**src/rtl/regfile_pkg.sv**
```systemverilog
// Shared sizing and types for the register file.
// Used by register_file and regfile_rdport.
package regfile_pkg;
  localparam int XLEN       = 32;
  localparam int REG_ADDR_W = 5;
  localparam int NUM_REGS   = 32;

  typedef logic [REG_ADDR_W-1:0] reg_addr_t;
  typedef logic [XLEN-1:0]       reg_data_t;
endpackage

```
**src/rtl/regfile_rdport.sv**
```systemverilog
// One combinational read port: x0 forced to zero, optional same-cycle write forwarding.
// Forwarding is compiled in only when REGFILE_BYPASS_EN is defined.
module regfile_rdport
  import regfile_pkg::*;
#(
  parameter int DATA_W = XLEN,
  parameter int ADDR_W = REG_ADDR_W
) (
  input  logic [(2**ADDR_W)-1:0][DATA_W-1:0] regs,
  input  logic [ADDR_W-1:0]                  raddr,
`ifdef REGFILE_BYPASS_EN
  input  logic                               resetn,
  input  logic                               regwrite,
  input  logic [ADDR_W-1:0]                  waddr,
  input  logic [DATA_W-1:0]                  wdata,
`endif
  output logic [DATA_W-1:0]                  rdata
);

  always_comb begin
    rdata = regs[raddr];
`ifdef REGFILE_BYPASS_EN
    // A pending reset wins over forwarding, matching what the edge will store.
    if (regwrite && !resetn && (waddr != '0) && (waddr == raddr))
      rdata = wdata;
`endif
    if (raddr == '0)
      rdata = '0;
  end

endmodule

```
**src/rtl/register_file.sv**
```systemverilog
// Register file: NREGS x DATA_W storage, one write port, two read ports, x0 hardwired to zero.
// Define REGFILE_BYPASS_EN to forward same-cycle write data to the read ports.
module register_file
  import regfile_pkg::*;
#(
  parameter int DATA_W = XLEN,
  parameter int ADDR_W = REG_ADDR_W
) (
  input  logic              clk,
  input  logic              resetn,
  input  logic              regwrite,
  input  logic [ADDR_W-1:0] waddr,
  input  logic [DATA_W-1:0] wdata,
  input  logic [ADDR_W-1:0] raddr1,
  input  logic [ADDR_W-1:0] raddr2,
  output logic [DATA_W-1:0] rdata1,
  output logic [DATA_W-1:0] rdata2
);

  localparam int NREGS = 2**ADDR_W;

  logic [NREGS-1:0][DATA_W-1:0] regs;

  // resetn is active-high here: 1 clears everything and drops any concurrent write.
  always_ff @(posedge clk) begin
    if (resetn)
      regs <= '0;
    else if (regwrite && (waddr != '0))
      regs[waddr] <= wdata;
  end

  regfile_rdport #(.DATA_W(DATA_W), .ADDR_W(ADDR_W)) u_rdport1 (
    .regs     (regs),
    .raddr    (raddr1),
`ifdef REGFILE_BYPASS_EN
    .resetn   (resetn),
    .regwrite (regwrite),
    .waddr    (waddr),
    .wdata    (wdata),
`endif
    .rdata    (rdata1)
  );

  regfile_rdport #(.DATA_W(DATA_W), .ADDR_W(ADDR_W)) u_rdport2 (
    .regs     (regs),
    .raddr    (raddr2),
`ifdef REGFILE_BYPASS_EN
    .resetn   (resetn),
    .regwrite (regwrite),
    .waddr    (waddr),
    .wdata    (wdata),
`endif
    .rdata    (rdata2)
  );

endmodule

```
**config.mk**
```make
export PLATFORM = asap7
export DESIGN_NAME = register_file
export DESIGN_NICKNAME = d
export VERILOG_FILES = /design/src/rtl/regfile_pkg.sv /design/src/rtl/regfile_rdport.sv /design/src/rtl/register_file.sv
export SDC_FILE = /design/constraint.sdc
export NUM_CORES = 2
export LEC_CHECK = 0
export BUFFER_PORTS_ARGS = -buffer_cell BUFx2_ASAP7_75t_R
export CAP_MARGIN = 0
export CELL_PAD_IN_SITES_DETAIL_PLACEMENT = 0
export CELL_PAD_IN_SITES_GLOBAL_PLACEMENT = 1
export CORE_ASPECT_RATIO = 1.4
export CORE_UTILIZATION = 40
export CORNER = TC
export DETAILED_ROUTE_END_ITERATION = 7
export GPL_ROUTABILITY_DRIVEN = 0
export GPL_TIMING_DRIVEN = 0
export MAX_ROUTING_LAYER = M5
export PLACE_DENSITY = 0.71
export SLEW_MARGIN = 25
export SYNTH_ARGS = -nofsm -noshare
export SYNTH_HDL_FRONTEND = slang
export SYNTH_SLANG_ARGS = --single-unit
```
**constraint.sdc**
```tcl
# times in ps, capacitances in fF
create_clock -name clk -period 320 [get_ports clk]
set_input_delay 16 -clock clk [delete_from_list [all_inputs] [get_ports clk]]
set_output_delay 16 -clock clk [all_outputs]
set_load 1 [all_outputs]
```
**asap7_excerpts/config.mk**
```make
# Some lines of asap7/config.mk
# A value set with ?= is a default, which the design's own settings replace.
export DONT_USE_CELLS          = *x1p*_ASAP7* *xp*_ASAP7*
export DONT_USE_CELLS          += SDF* ICG*
export IO_PLACER_H             ?= M4
export IO_PLACER_V             ?= M5
export MIN_ROUTING_LAYER       ?= M2
export MIN_CLK_ROUTING_LAYER   ?= M4
export MAX_ROUTING_LAYER       ?= M7
```
**asap7_excerpts/tech.lef**
```lef
# Some lines of asap7/lef/asap7_tech_1x_201209.lef
LAYER M1
  TYPE ROUTING ;
  DIRECTION VERTICAL ;
  PITCH 0.036 ;
  WIDTH 0.018 ;
END M1
LAYER M2
  TYPE ROUTING ;
  DIRECTION HORIZONTAL ;
  WIDTH 0.018 ;
  PITCH 0.045 0.036 ;
END M2
LAYER M3
  TYPE ROUTING ;
  DIRECTION VERTICAL ;
  PITCH 0.036 ;
  WIDTH 0.018 ;
END M3
LAYER M4
  TYPE ROUTING ;
  DIRECTION HORIZONTAL ;
  PITCH 0.048 ;
  WIDTH 0.024 ;
END M4
LAYER M5
  TYPE ROUTING ;
  DIRECTION VERTICAL ;
  PITCH 0.048 ;
  WIDTH 0.024 ;
END M5
LAYER M6
  TYPE ROUTING ;
  DIRECTION HORIZONTAL ;
  PITCH 0.064 ;
  WIDTH 0.032 ;
END M6
LAYER M7
  TYPE ROUTING ;
  DIRECTION VERTICAL ;
  PITCH 0.064 ;
  WIDTH 0.032 ;
  TYPE ROUTING ;
  DIRECTION VERTICAL ;
END M7
# Some lines of asap7/lef/asap7sc7p5t_28_R_1x_220121a.lef
SITE asap7sc7p5t
  CLASS CORE ;
  SIZE 0.054 BY 0.270 ;
END asap7sc7p5t
```
**asap7_excerpts/setRC.tcl**
```tcl
# Some lines of asap7/setRC.tcl
# kohm/um and fF/um, for estimates until the routed wires are extracted.
set_layer_rc -layer M2 -resistance 4.62311E-02 -capacitance 1.84542E-01
set_layer_rc -layer M3 -resistance 3.63251E-02 -capacitance 1.53955E-01
set_layer_rc -layer M4 -resistance 2.03083E-02 -capacitance 1.89434E-01
set_layer_rc -layer M5 -resistance 1.93005E-02 -capacitance 1.71593E-01
set_layer_rc -layer M6 -resistance 1.18619E-02 -capacitance 1.76146E-01
set_layer_rc -layer M7 -resistance 1.25311E-02 -capacitance 1.47030E-01
set_wire_rc -signal -resistance 3.23151E-02 -capacitance 1.73323E-01
set_wire_rc -clock -resistance 5.13971E-02 -capacitance 1.44549E-01
```
**asap7_excerpts/cells.lib**
```liberty
/* An excerpt, not the whole library; the values are those that the flow read. Cells: for some kinds
   of gate, the type with the most instances after synthesis. It also covers part of the worst setup
   path after layout. Some of that path's arcs have their delay table, with only the index points
   near the path's slews and loads. Where several tables fit an arc's edges, the slowest sets its
   delay; tables that set no delay on this path are left out. All files have the units and
   conditions of the first. Other cells, attributes and tables are omitted. */
/* asap7/lib/NLDM/asap7sc7p5t_AO_RVT_TT_nldm_211120.lib.gz */
library (asap7sc7p5t_AO_RVT_TT_nldm_211120) {
  delay_model : table_lookup;
  capacitive_load_unit (1,ff);
  leakage_power_unit : "1pW";
  time_unit : "1ps";
  voltage_unit : "1V";
  nom_temperature : 25;
  nom_voltage : 0.7;
  operating_conditions (PVT_0P7V_25C) {
    process : 1;
    temperature : 25;
    voltage : 0.7;
  }
  lu_table_template (delay_template_7x7_x1) {
    variable_1 : input_net_transition;
    variable_2 : total_output_net_capacitance;
  }
  cell (AOI221x1_ASAP7_75t_R) {
    area : 0.20412;
    pin (Y) {
      direction : output;
      function : "(!A1 * !B1 * !C) + (!A1 * !B2 * !C) + (!A2 * !B1 * !C) + (!A2 * !B2 * !C)";
      timing () {
        related_pin : "B2";
        timing_sense : negative_unate;
        timing_type : combinational;
        when : "(A1 * !A2 * B1 * !C)";
        cell_fall (delay_template_7x7_x1) {
          index_1 ("80, 160");
          index_2 ("0.72, 1.44");
          values ( \
            "25.9029, 31.728", \
            "34.419, 41.8087" \
          );
        }
      }
    }
    pin (A1) {
      direction : input;
      capacitance : 0.882277;
    }
    pin (A2) {
      direction : input;
      capacitance : 0.835462;
    }
    pin (B1) {
      direction : input;
      capacitance : 0.88196;
    }
    pin (B2) {
      direction : input;
      capacitance : 0.841105;
    }
    pin (C) {
      direction : input;
      capacitance : 0.869254;
    }
  }
}
/* asap7/lib/NLDM/asap7sc7p5t_INVBUF_RVT_TT_nldm_220122.lib.gz */
library (asap7sc7p5t_INVBUF_RVT_TT_nldm_211120) {
  lu_table_template (delay_template_7x7_x1) {
    variable_1 : input_net_transition;
    variable_2 : total_output_net_capacitance;
  }
  cell (BUFx2_ASAP7_75t_R) {
    area : 0.0729;
    pin (Y) {
      direction : output;
      function : "A";
      timing () {
        related_pin : "A";
        timing_sense : positive_unate;
        timing_type : combinational;
        cell_rise (delay_template_7x7_x1) {
          index_1 ("5, 10, 20, 40, 80");
          index_2 ("2.88, 5.76, 11.52, 23.04");
          values ( \
            "20.4947, 26.5415, 38.1179, 60.9729", \
            "22.2233, 28.3809, 39.8884, 62.7182", \
            "25.515, 31.5351, 43.0399, 65.9169", \
            "31.04, 37.1229, 48.6769, 71.4952", \
            "38.488, 44.615, 56.2311, 79.1033" \
          );
        }
      }
    }
    pin (A) {
      direction : input;
      capacitance : 0.534279;
    }
  }
  cell (BUFx3_ASAP7_75t_R) {
    area : 0.08748;
    pin (Y) {
      direction : output;
      function : "A";
      timing () {
        related_pin : "A";
        timing_sense : positive_unate;
        timing_type : combinational;
        cell_rise (delay_template_7x7_x1) {
          index_1 ("20, 40, 80");
          index_2 ("2.88, 5.76, 11.52, 23.04");
          values ( \
            "22.7706, 26.961, 34.7612, 50.1283", \
            "28.069, 32.3295, 40.228, 55.5787", \
            "35.2581, 39.5581, 47.4627, 62.842" \
          );
        }
        cell_fall (delay_template_7x7_x1) {
          index_1 ("10, 20, 40");
          index_2 ("1.44, 2.88");
          values ( \
            "18.3329, 20.5664", \
            "22.0225, 24.2364", \
            "28.2286, 30.5576" \
          );
        }
      }
    }
    pin (A) {
      direction : input;
      capacitance : 0.62959;
    }
  }
}
/* asap7/lib/NLDM/asap7sc7p5t_OA_RVT_TT_nldm_211120.lib.gz */
library (asap7sc7p5t_OA_RVT_TT_nldm_211120) {
  lu_table_template (delay_template_7x7_x1) {
    variable_1 : input_net_transition;
    variable_2 : total_output_net_capacitance;
  }
  cell (OA211x2_ASAP7_75t_R) {
    area : 0.11664;
    leakage_power () {
      value : 158.446;
    }
    pin (Y) {
      direction : output;
      function : "(A1 * B * C) + (A2 * B * C)";
    }
    pin (A1) {
      direction : input;
      capacitance : 0.488092;
    }
    pin (A2) {
      direction : input;
      capacitance : 0.516908;
    }
    pin (B) {
      direction : input;
      capacitance : 0.393812;
    }
    pin (C) {
      direction : input;
      capacitance : 0.404454;
    }
  }
  cell (OA31x2_ASAP7_75t_R) {
    area : 0.2187;
    pin (Y) {
      direction : output;
      function : "(A1 * B1) + (A2 * B1) + (A3 * B1)";
      timing () {
        related_pin : "B1";
        timing_sense : positive_unate;
        timing_type : combinational;
        when : "(A1 * !A2 * !A3)";
        cell_fall (delay_template_7x7_x1) {
          index_1 ("10, 20, 40, 80");
          index_2 ("1.44, 2.88, 5.76");
          values ( \
            "28.1482, 32.2877, 38.7167", \
            "31.9345, 36.0596, 42.4927", \
            "39.3241, 43.4521, 49.8757", \
            "51.4608, 55.9116, 62.5853" \
          );
        }
      }
    }
    pin (A1) {
      direction : input;
      capacitance : 0.881756;
    }
    pin (A2) {
      direction : input;
      capacitance : 0.886317;
    }
    pin (A3) {
      direction : input;
      capacitance : 1.06364;
    }
    pin (B1) {
      direction : input;
      capacitance : 0.5018;
    }
  }
}
/* asap7/lib/NLDM/asap7sc7p5t_SEQ_RVT_TT_nldm_220123.lib */
library (asap7sc7p5t_SEQ_RVT_TT_nldm_220123) {
  cell (DFFHQNx1_ASAP7_75t_R) {
    area : 0.2916;
    leakage_power () {
      value : 229.737;
    }
    pin (QN) {
      direction : output;
      function : "IQN";
    }
    pin (CLK) {
      direction : input;
      capacitance : 0.474736;
    }
    pin (D) {
      direction : input;
      capacitance : 0.558822;
    }
    ff (IQN,IQNN) {
      clocked_on : "CLK";
      next_state : "!D";
    }
  }
}
/* asap7/lib/NLDM/asap7sc7p5t_SIMPLE_RVT_TT_nldm_211120.lib.gz */
library (asap7sc7p5t_SIMPLE_RVT_TT_nldm_211120) {
  lu_table_template (delay_template_7x7_x1) {
    variable_1 : input_net_transition;
    variable_2 : total_output_net_capacitance;
  }
  cell (AND2x2_ASAP7_75t_R) {
    area : 0.08748;
    pin (Y) {
      direction : output;
      function : "(A * B)";
      timing () {
        related_pin : "A";
        timing_sense : positive_unate;
        timing_type : combinational;
        cell_rise (delay_template_7x7_x1) {
          index_1 ("20, 40, 80");
          index_2 ("5.76, 11.52");
          values ( \
            "33.0713, 44.8158", \
            "37.0588, 48.8393", \
            "42.7729, 54.6231" \
          );
        }
      }
    }
    pin (A) {
      direction : input;
      capacitance : 0.483326;
    }
    pin (B) {
      direction : input;
      capacitance : 0.526322;
    }
  }
  cell (NAND2x1_ASAP7_75t_R) {
    area : 0.08748;
    leakage_power () {
      value : 91.2355;
    }
    pin (Y) {
      direction : output;
      function : "(!A) + (!B)";
    }
    pin (A) {
      direction : input;
      capacitance : 0.990183;
    }
    pin (B) {
      direction : input;
      capacitance : 0.990331;
    }
  }
}
```
Word-level counts from Yosys, hierarchy flattened
Cells that the tools add are included.
{"block": "op_classes", "reduce_logical": 5, "muxes": 9, "n_lt_le_gt_ge": 4}
{"op": "bitwise mux 1024 bit", "count": 1}
{"op": "binary-select mux 32 bit (select 5 bit)", "count": 2}
{"op": "demux 32 bit (select 5 bit)", "count": 1}
{"op": "2-to-1 mux 32 bit", "count": 5}
{"op": "less-than comparator 5 x 6 -> 1 bit (second input constant)", "count": 3}
{"op": "zero test 5 bit", "count": 2}
{"op": ">= comparator 5 x 1 -> 1 bit (second input constant)", "count": 1}
{"op": "nonzero test 5 bit", "count": 1}
{"op": "logical AND 1 bit", "count": 2}
{"block": "word_totals", "elab_cells": 50, "register_bits": 1024, "out_inout_bits": 64, "inputBits": 50}

Longest topological paths before layout
{"block": "logic_depth", "ltp_word": 5, "ltp_mapped": 9, "ltp_nobuf": 5}

Hierarchy
From an unflattened synthesis, not the netlist that was laid out.
{"block": "hier_totals", "hier_cells": 8284, "area_unflattened_um2": 936.852}
{"module": "register_file", "seq_area_each_um2": 289.267, "cells_per_inst": 4474, "instances": 1, "area_each_um2": 584.250}
{"module": "regfile_rdport", "seq_area_each_um2": 0.000, "cells_per_inst": 1905, "instances": 2, "area_each_um2": 176.301}

Least setup slack after synthesis
Ideal clock, no wire load.
{"block": "synth_path", "kind": "input -> register", "start": "input waddr[3]", "end": "register regs[515] (netlist name)", "setup_time_ps": 20.1, "n_path_buf": 3, "path_slack_ps": 83.0, "required_ps": 299.9, "arrival_ps": 216.9, "cell_stages": 7, "path_cell_list": "BUFx2 OR3x1 OR4x1 BUFx3 BUFx3 NAND2x1 OA211x2"}
{"block": "synth_between", "elab_chain_len": 5, "word_cells_on_any_way": 8, "cone_classes": "order compare (2); mux (3); reduce/logical (3)"}
{"item": "from (decl)", "line": "register_file.sv:12", "rtl": "input logic [ADDR_W-1:0] waddr,"}
{"item": "less-than comparator 5 x 6 -> 1 bit (implied by the code) or >= comparator 5 x 1 -> 1 bit (tied branches)", "line": "register_file.sv:29", "rtl": "regs[waddr] <= wdata;"}
{"item": "logical AND 1 bit (implied by the code)", "line": "register_file.sv:29"}
{"item": "2-to-1 mux 32 bit (implied by the code)", "line": "register_file.sv:29"}
{"item": "demux 32 bit (select 5 bit)", "line": "register_file.sv:29"}
{"item": "bitwise mux 1024 bit", "line": "register_file.sv:29"}
{"item": "to (signal, indexed assignment)", "line": "register_file.sv:29"}
{"item": "to (decl)", "line": "register_file.sv:22", "rtl": "logic [NREGS-1:0][DATA_W-1:0] regs;"}
Several ways; a longest one is shown, not always the timed one.
A chain may end at the register's enable or synchronous reset.

Worst setup path in the final report
{"block": "layout_path", "start": "input raddr2[1]", "end": "output rdata2[19]"}
{"block": "layout_between", "elab_chain_len": 3, "word_cells_on_any_way": 4, "cone_classes": "mux (3); reduce/logical (1)"}
{"item": "from (decl)", "line": "register_file.sv:15", "rtl": "input logic [ADDR_W-1:0] raddr2,"}
{"item": "binary-select mux 32 bit (select 5 bit)", "line": "regfile_rdport.sv:21", "rtl": "rdata = regs[raddr];"}
{"item": "2-to-1 mux 32 bit (implied by the code)", "line": "regfile_rdport.sv:21"}
{"item": "2-to-1 mux 32 bit *", "line": "regfile_rdport.sv:27", "rtl": "if (raddr == '0)"}
{"item": "to (decl)", "line": "register_file.sv:17", "rtl": "output logic [DATA_W-1:0] rdata2"}
Mark *: on every way between the ends. The rest lies on a longest branch, timed or not. The select of a mux whose other input is x is not followed.

Use of the excerpt's cells after synthesis
{"cell_type": "OA211x2", "count": 1705, "area_um2": 198.871}
{"cell_type": "NAND2x1", "count": 1376, "area_um2": 120.372}
{"cell_type": "DFFHQNx1", "count": 992, "area_um2": 289.267}
{"cell_type": "BUFx2", "count": 726, "area_um2": 52.925}
{"cell_type": "AND2x2", "count": 200, "area_um2": 17.496}
{"cell_type": "BUFx3", "count": 92, "area_um2": 8.048}
{"cell_type": "AOI221x1", "count": 84, "area_um2": 17.146}
{"cell_type": "OA31x2", "count": 58, "area_um2": 12.685}
{"cell_type": "types not in the excerpt (20)", "count": 1786, "area_um2": 149.066}
{"cell_type": "all cells", "count": 7019, "area_um2": 865.877}

Slew, load and delay along the final worst setup path
Loads are pin plus wire capacitance. Wire resistance can move a delay away from a plain table lookup.
{"block": "layout_path_start", "kind": "input -> output", "port_arrival_ps": 16.0}
{"cell_type": "BUFx2", "pins": "A to Y", "edges": "rise to rise", "input_wire_delay_ps": 0.1, "in_slew_ps": 0.3, "fanout": 3, "load_fF": 4.69, "cell_delay_ps": 21.3}
{"cell_type": "BUFx3", "pins": "A to Y", "edges": "rise to rise", "input_wire_delay_ps": 3.1, "in_slew_ps": 27.9, "fanout": 10, "load_fF": 12.10, "cell_delay_ps": 36.2}
{"cell_type": "BUFx3", "pins": "A to Y", "edges": "rise to rise", "input_wire_delay_ps": 2.3, "in_slew_ps": 42.9, "fanout": 10, "load_fF": 9.38, "cell_delay_ps": 37.0}
{"cell_type": "AND2x2", "pins": "A to Y", "edges": "rise to rise", "input_wire_delay_ps": 1.3, "in_slew_ps": 34.2, "fanout": 6, "load_fF": 7.51, "cell_delay_ps": 38.4}
{"cell_type": "BUFx2", "pins": "A to Y", "edges": "rise to rise", "input_wire_delay_ps": 2.5, "in_slew_ps": 41.2, "fanout": 10, "load_fF": 19.79, "cell_delay_ps": 56.6}
{"cell_type": "AOI221x1", "pins": "B2 to Y", "edges": "rise to fall", "input_wire_delay_ps": 15.2, "in_slew_ps": 109.9, "fanout": 1, "load_fF": 1.21, "cell_delay_ps": 33.4}
{"cell_type": "AO221x1", "pins": "B2 to Y", "edges": "fall to fall", "input_wire_delay_ps": 0.2, "in_slew_ps": 40.5, "fanout": 1, "load_fF": 3.29, "cell_delay_ps": 48.2}
{"cell_type": "OA31x2", "pins": "B1 to Y", "edges": "fall to fall", "input_wire_delay_ps": 1.0, "in_slew_ps": 30.8, "fanout": 1, "load_fF": 4.82, "cell_delay_ps": 43.2}
{"cell_type": "BUFx3", "pins": "A to Y", "edges": "fall to fall", "input_wire_delay_ps": 3.0, "in_slew_ps": 28.8, "fanout": 1, "load_fF": 1.22, "cell_delay_ps": 24.4}
{"block": "layout_capture", "arrival_ps": 383.4, "required_ps": 304.0, "path_slack_ps": -79.4}

==> run summary <==
Slew Viols, Final - 0
top area cells in the synthesized netlist - DFFHQNx1 (33%), OA211x2 (23%), NAND2x1 (14%)
worst endpoint required time - 304 ps
CP Capture Type - output port
Top Registers - regs (992)
# fillers - 11,100
n_diodes - 0
first-pass GRT wire length - 56.3 mm
CTS Buf Count - 54
Iteration-0 DRC Markers - 3,163
register area share after synthesis - 33.4%
clk root buf - BUFx16f
detailed placement HPWL - 34.4 mm
failing checks - setup timing
vias in the first global route - 65,600
simple-gate share of the synthesized area - 20.8%
final non-filler cell area - 941 sq um
arrival time worst endpoint - 383 ps
Peak VDD IR - 0.00681 V
Tightest Hold Check Type - input pin to register
synth warn - 1
CTS tree - built
Post-DRT Antenna Nets - 0
Cell Rows - 203
Slowest-stage cell, CP - BUFx2
XOR/XNOR Fraction of Synth Area - 0%
unrepaired setup endpoints after global routing - true
R2R Path Start - regs[1000]
Layout Skew - 0 ps
Synth area leader - DFFHQNx1
Max Cap Viol - 0
mean post-synth cell area - 0.123 sq um
Post-synth top flop - DFFHQNx1
share of cells above drive strength 1 - 45.2%
largest net degree at the start of global routing - 27
Core Region - 2150 sq um
CP Max Fanout - 10
crit-path cells - BUFx2 -> BUFx3 -> BUFx3 -> AND2x2 -> BUFx2 -> AOI221x1 -> AO221x1 -> OA31x2 -> BUFx3
worst setup margin - -79.4 ps
DRT Wirelength - 44.5 mm
fmax - 2500 MHz
largest family of logic cells by synthesized area - compound AO/OA/AOI/OAI gates
cell count after synthesis - 7,019
dpl ws - -91.6 ps
I/O Buffers - 104
complex-gate fraction of the synthesized area - 35.9%
Die Y - 57.0 um
worst relative slew slack - 52.4%
Power Density - 9560 nW/um^2
max FFs per register - 992
CTS clk-pin slew, worst paths - 25 ps
Placed Area - 888 sq um
IO Count - 114
Setup violations, final - 64
vias per cell - 10.4
vias - 83,100
Critical Path Start - raddr2[1]
clock sinks - 992
WS Path Type - input pin to output port
Residual DRC - 0
synth cell count leaders - OA211x2 (1,705), NAND2x1 (1,376), DFFHQNx1 (992)
NumNets Final - 7,475
CP most frequent cell - BUFx3
DR pass1 iterations - 6
area grow syn2layout - 8.73%
setup TNS - -3752 ps
CP Buf/Inv Count - 5
total track usage - 27.9%
die width - 41.3 um
Worst-Skew Late Latency - 103 ps
Synth Cell Area - 866 sq um
delay-heaviest family, CP - buffers and inverters
worst-margin pin slew - 152 ps
Largest stage delay, worst path - 57 ps
FF+latch count, synth - 992
outcome - complete, but fails checks
H-tree depth - 2
register with the most flip-flops - regs
Initial Util - 40.2%
Synth cell types - 28
share of the synthesized area in the top cell type - 33.4%
Die ar. - 2360 sq um
Tmin final - 399 ps
clock tree buffer depth - 3
wire per inst - 5.58 um
adder-cell share of the synthesized area - 0%
Hold Crit Start - wdata[14]
Net Count, Synth - 7,069
total congestion overflow - 0
top-count cell post-synth - OA211x2
cell leakage power - 891 nW
Tcrit/Tclk final - 125%
Async SR Flop Fraction - 0%
Fin. Hold Viols - 0
Startpoint Class - input pin
-- worst min-delay path, stage by stage --
cell     delay (ps)
BUFx2            16
BUFx2            28
BUFx2            36
OA211x2          35
-- cells in the final DEF (no fill, tap or decap), drive strengths merged --
| cell | synthesis | routed |
|---|---|---|
| NAND2 | 1385 | 1385 |
| OR4 | 4 | 4 |
| OR2 | 8 | 8 |
| AOI221 | 84 | 84 |
| NOR2 | 72 | 72 |
| OA211 | 1705 | 1705 |
| BUF | 852 | 1283 |
| AND3 | 112 | 112 |
| DFFHQN | 992 | 992 |
| OR3 | 265 | 265 |
| INV | 465 | 481 |
| OA21 | 15 | 15 |
| AO31 | 6 | 6 |
| OAI21 | 23 | 23 |
| OA33 | 32 | 32 |
| OA31 | 58 | 58 |
| CKINVDC | 0 | 3 |
| AO221 | 112 | 112 |
| AO21 | 618 | 618 |
| AOI21 | 3 | 3 |
| AND2 | 202 | 202 |
| OA22 | 6 | 6 |
-- metal layers --
metal	GRT usage (%)	wire length, um	vias to the layer above
M1	-	-	25900
M7	-	0	-
M2	39.3	12600	46200
M4	6.32	5490	1972
M5	10.1	3820	0
M3	48.2	22700	9036
M6	-	0	0
-- where the power goes --
group          internal, mW  switching (mW)  leakage, nW
sequential             3.74          0.0443          218
clock                  2.04            1.48         48.8
combinational         0.644            1.05          625
total                  6.43            2.58          891
-- metrics by stage --
stage	std cells	utilization [%]	total power, mW	hold WS (ps)
after CTS	7934	43.6	8.88	0.230
after detailed placement	7631	41.3	5.48	63.0
after floorplan	7019	-	4.96	35.4
final	7977	43.8	9.00	12.1
after global placement	7631	41.3	5.47	63.1
after global routing	7977	43.8	9.03	9.10
-- worst paths after layout --
kind | end | slack [ps] | depth (start not counted)
worst max-delay path | rdata2[19] | -79 | 9
worst min-delay path | regs[814] | 12 | 4
worst max register to register | regs[1000] | 140 | 5
worst min register to register | regs[103] | 83 | 2
-- area by class of cell --
class / count / area, sq um / share of cell area, %
plain buffers: 852 / 66.1 / 7.02
clock buffers: 81 / 28.8 / 3.06
clock inverters: 19 / 2.58 / 0.274
inverters: 465 / 20.5 / 2.18
multi-input cells: 4710 / 491 / 52.1
flip-flops and latches: 992 / 289 / 30.7
well taps: 508 / 14.8 / 1.57
repair buffers: 350 / 28.7 / 3.04
-- kinds of logic after synthesis --
logic type	Yosys count
AO/OA/AOI/OAI	2662
buffers and inverters	1317
flip-flops	992
AND/OR/NAND/NOR	2048
-- timing repair --
item / CTS / global route
endpoints found under the setup margin: 64 / 64
gates resized for setup: 96 / 20
setup buffers: 85 / 43
pin swaps: 207 / 94
hold endpoints to repair: 981 / 0
hold buffers: 118 / 0
Note: power is estimated with default switching activity, not from simulation.
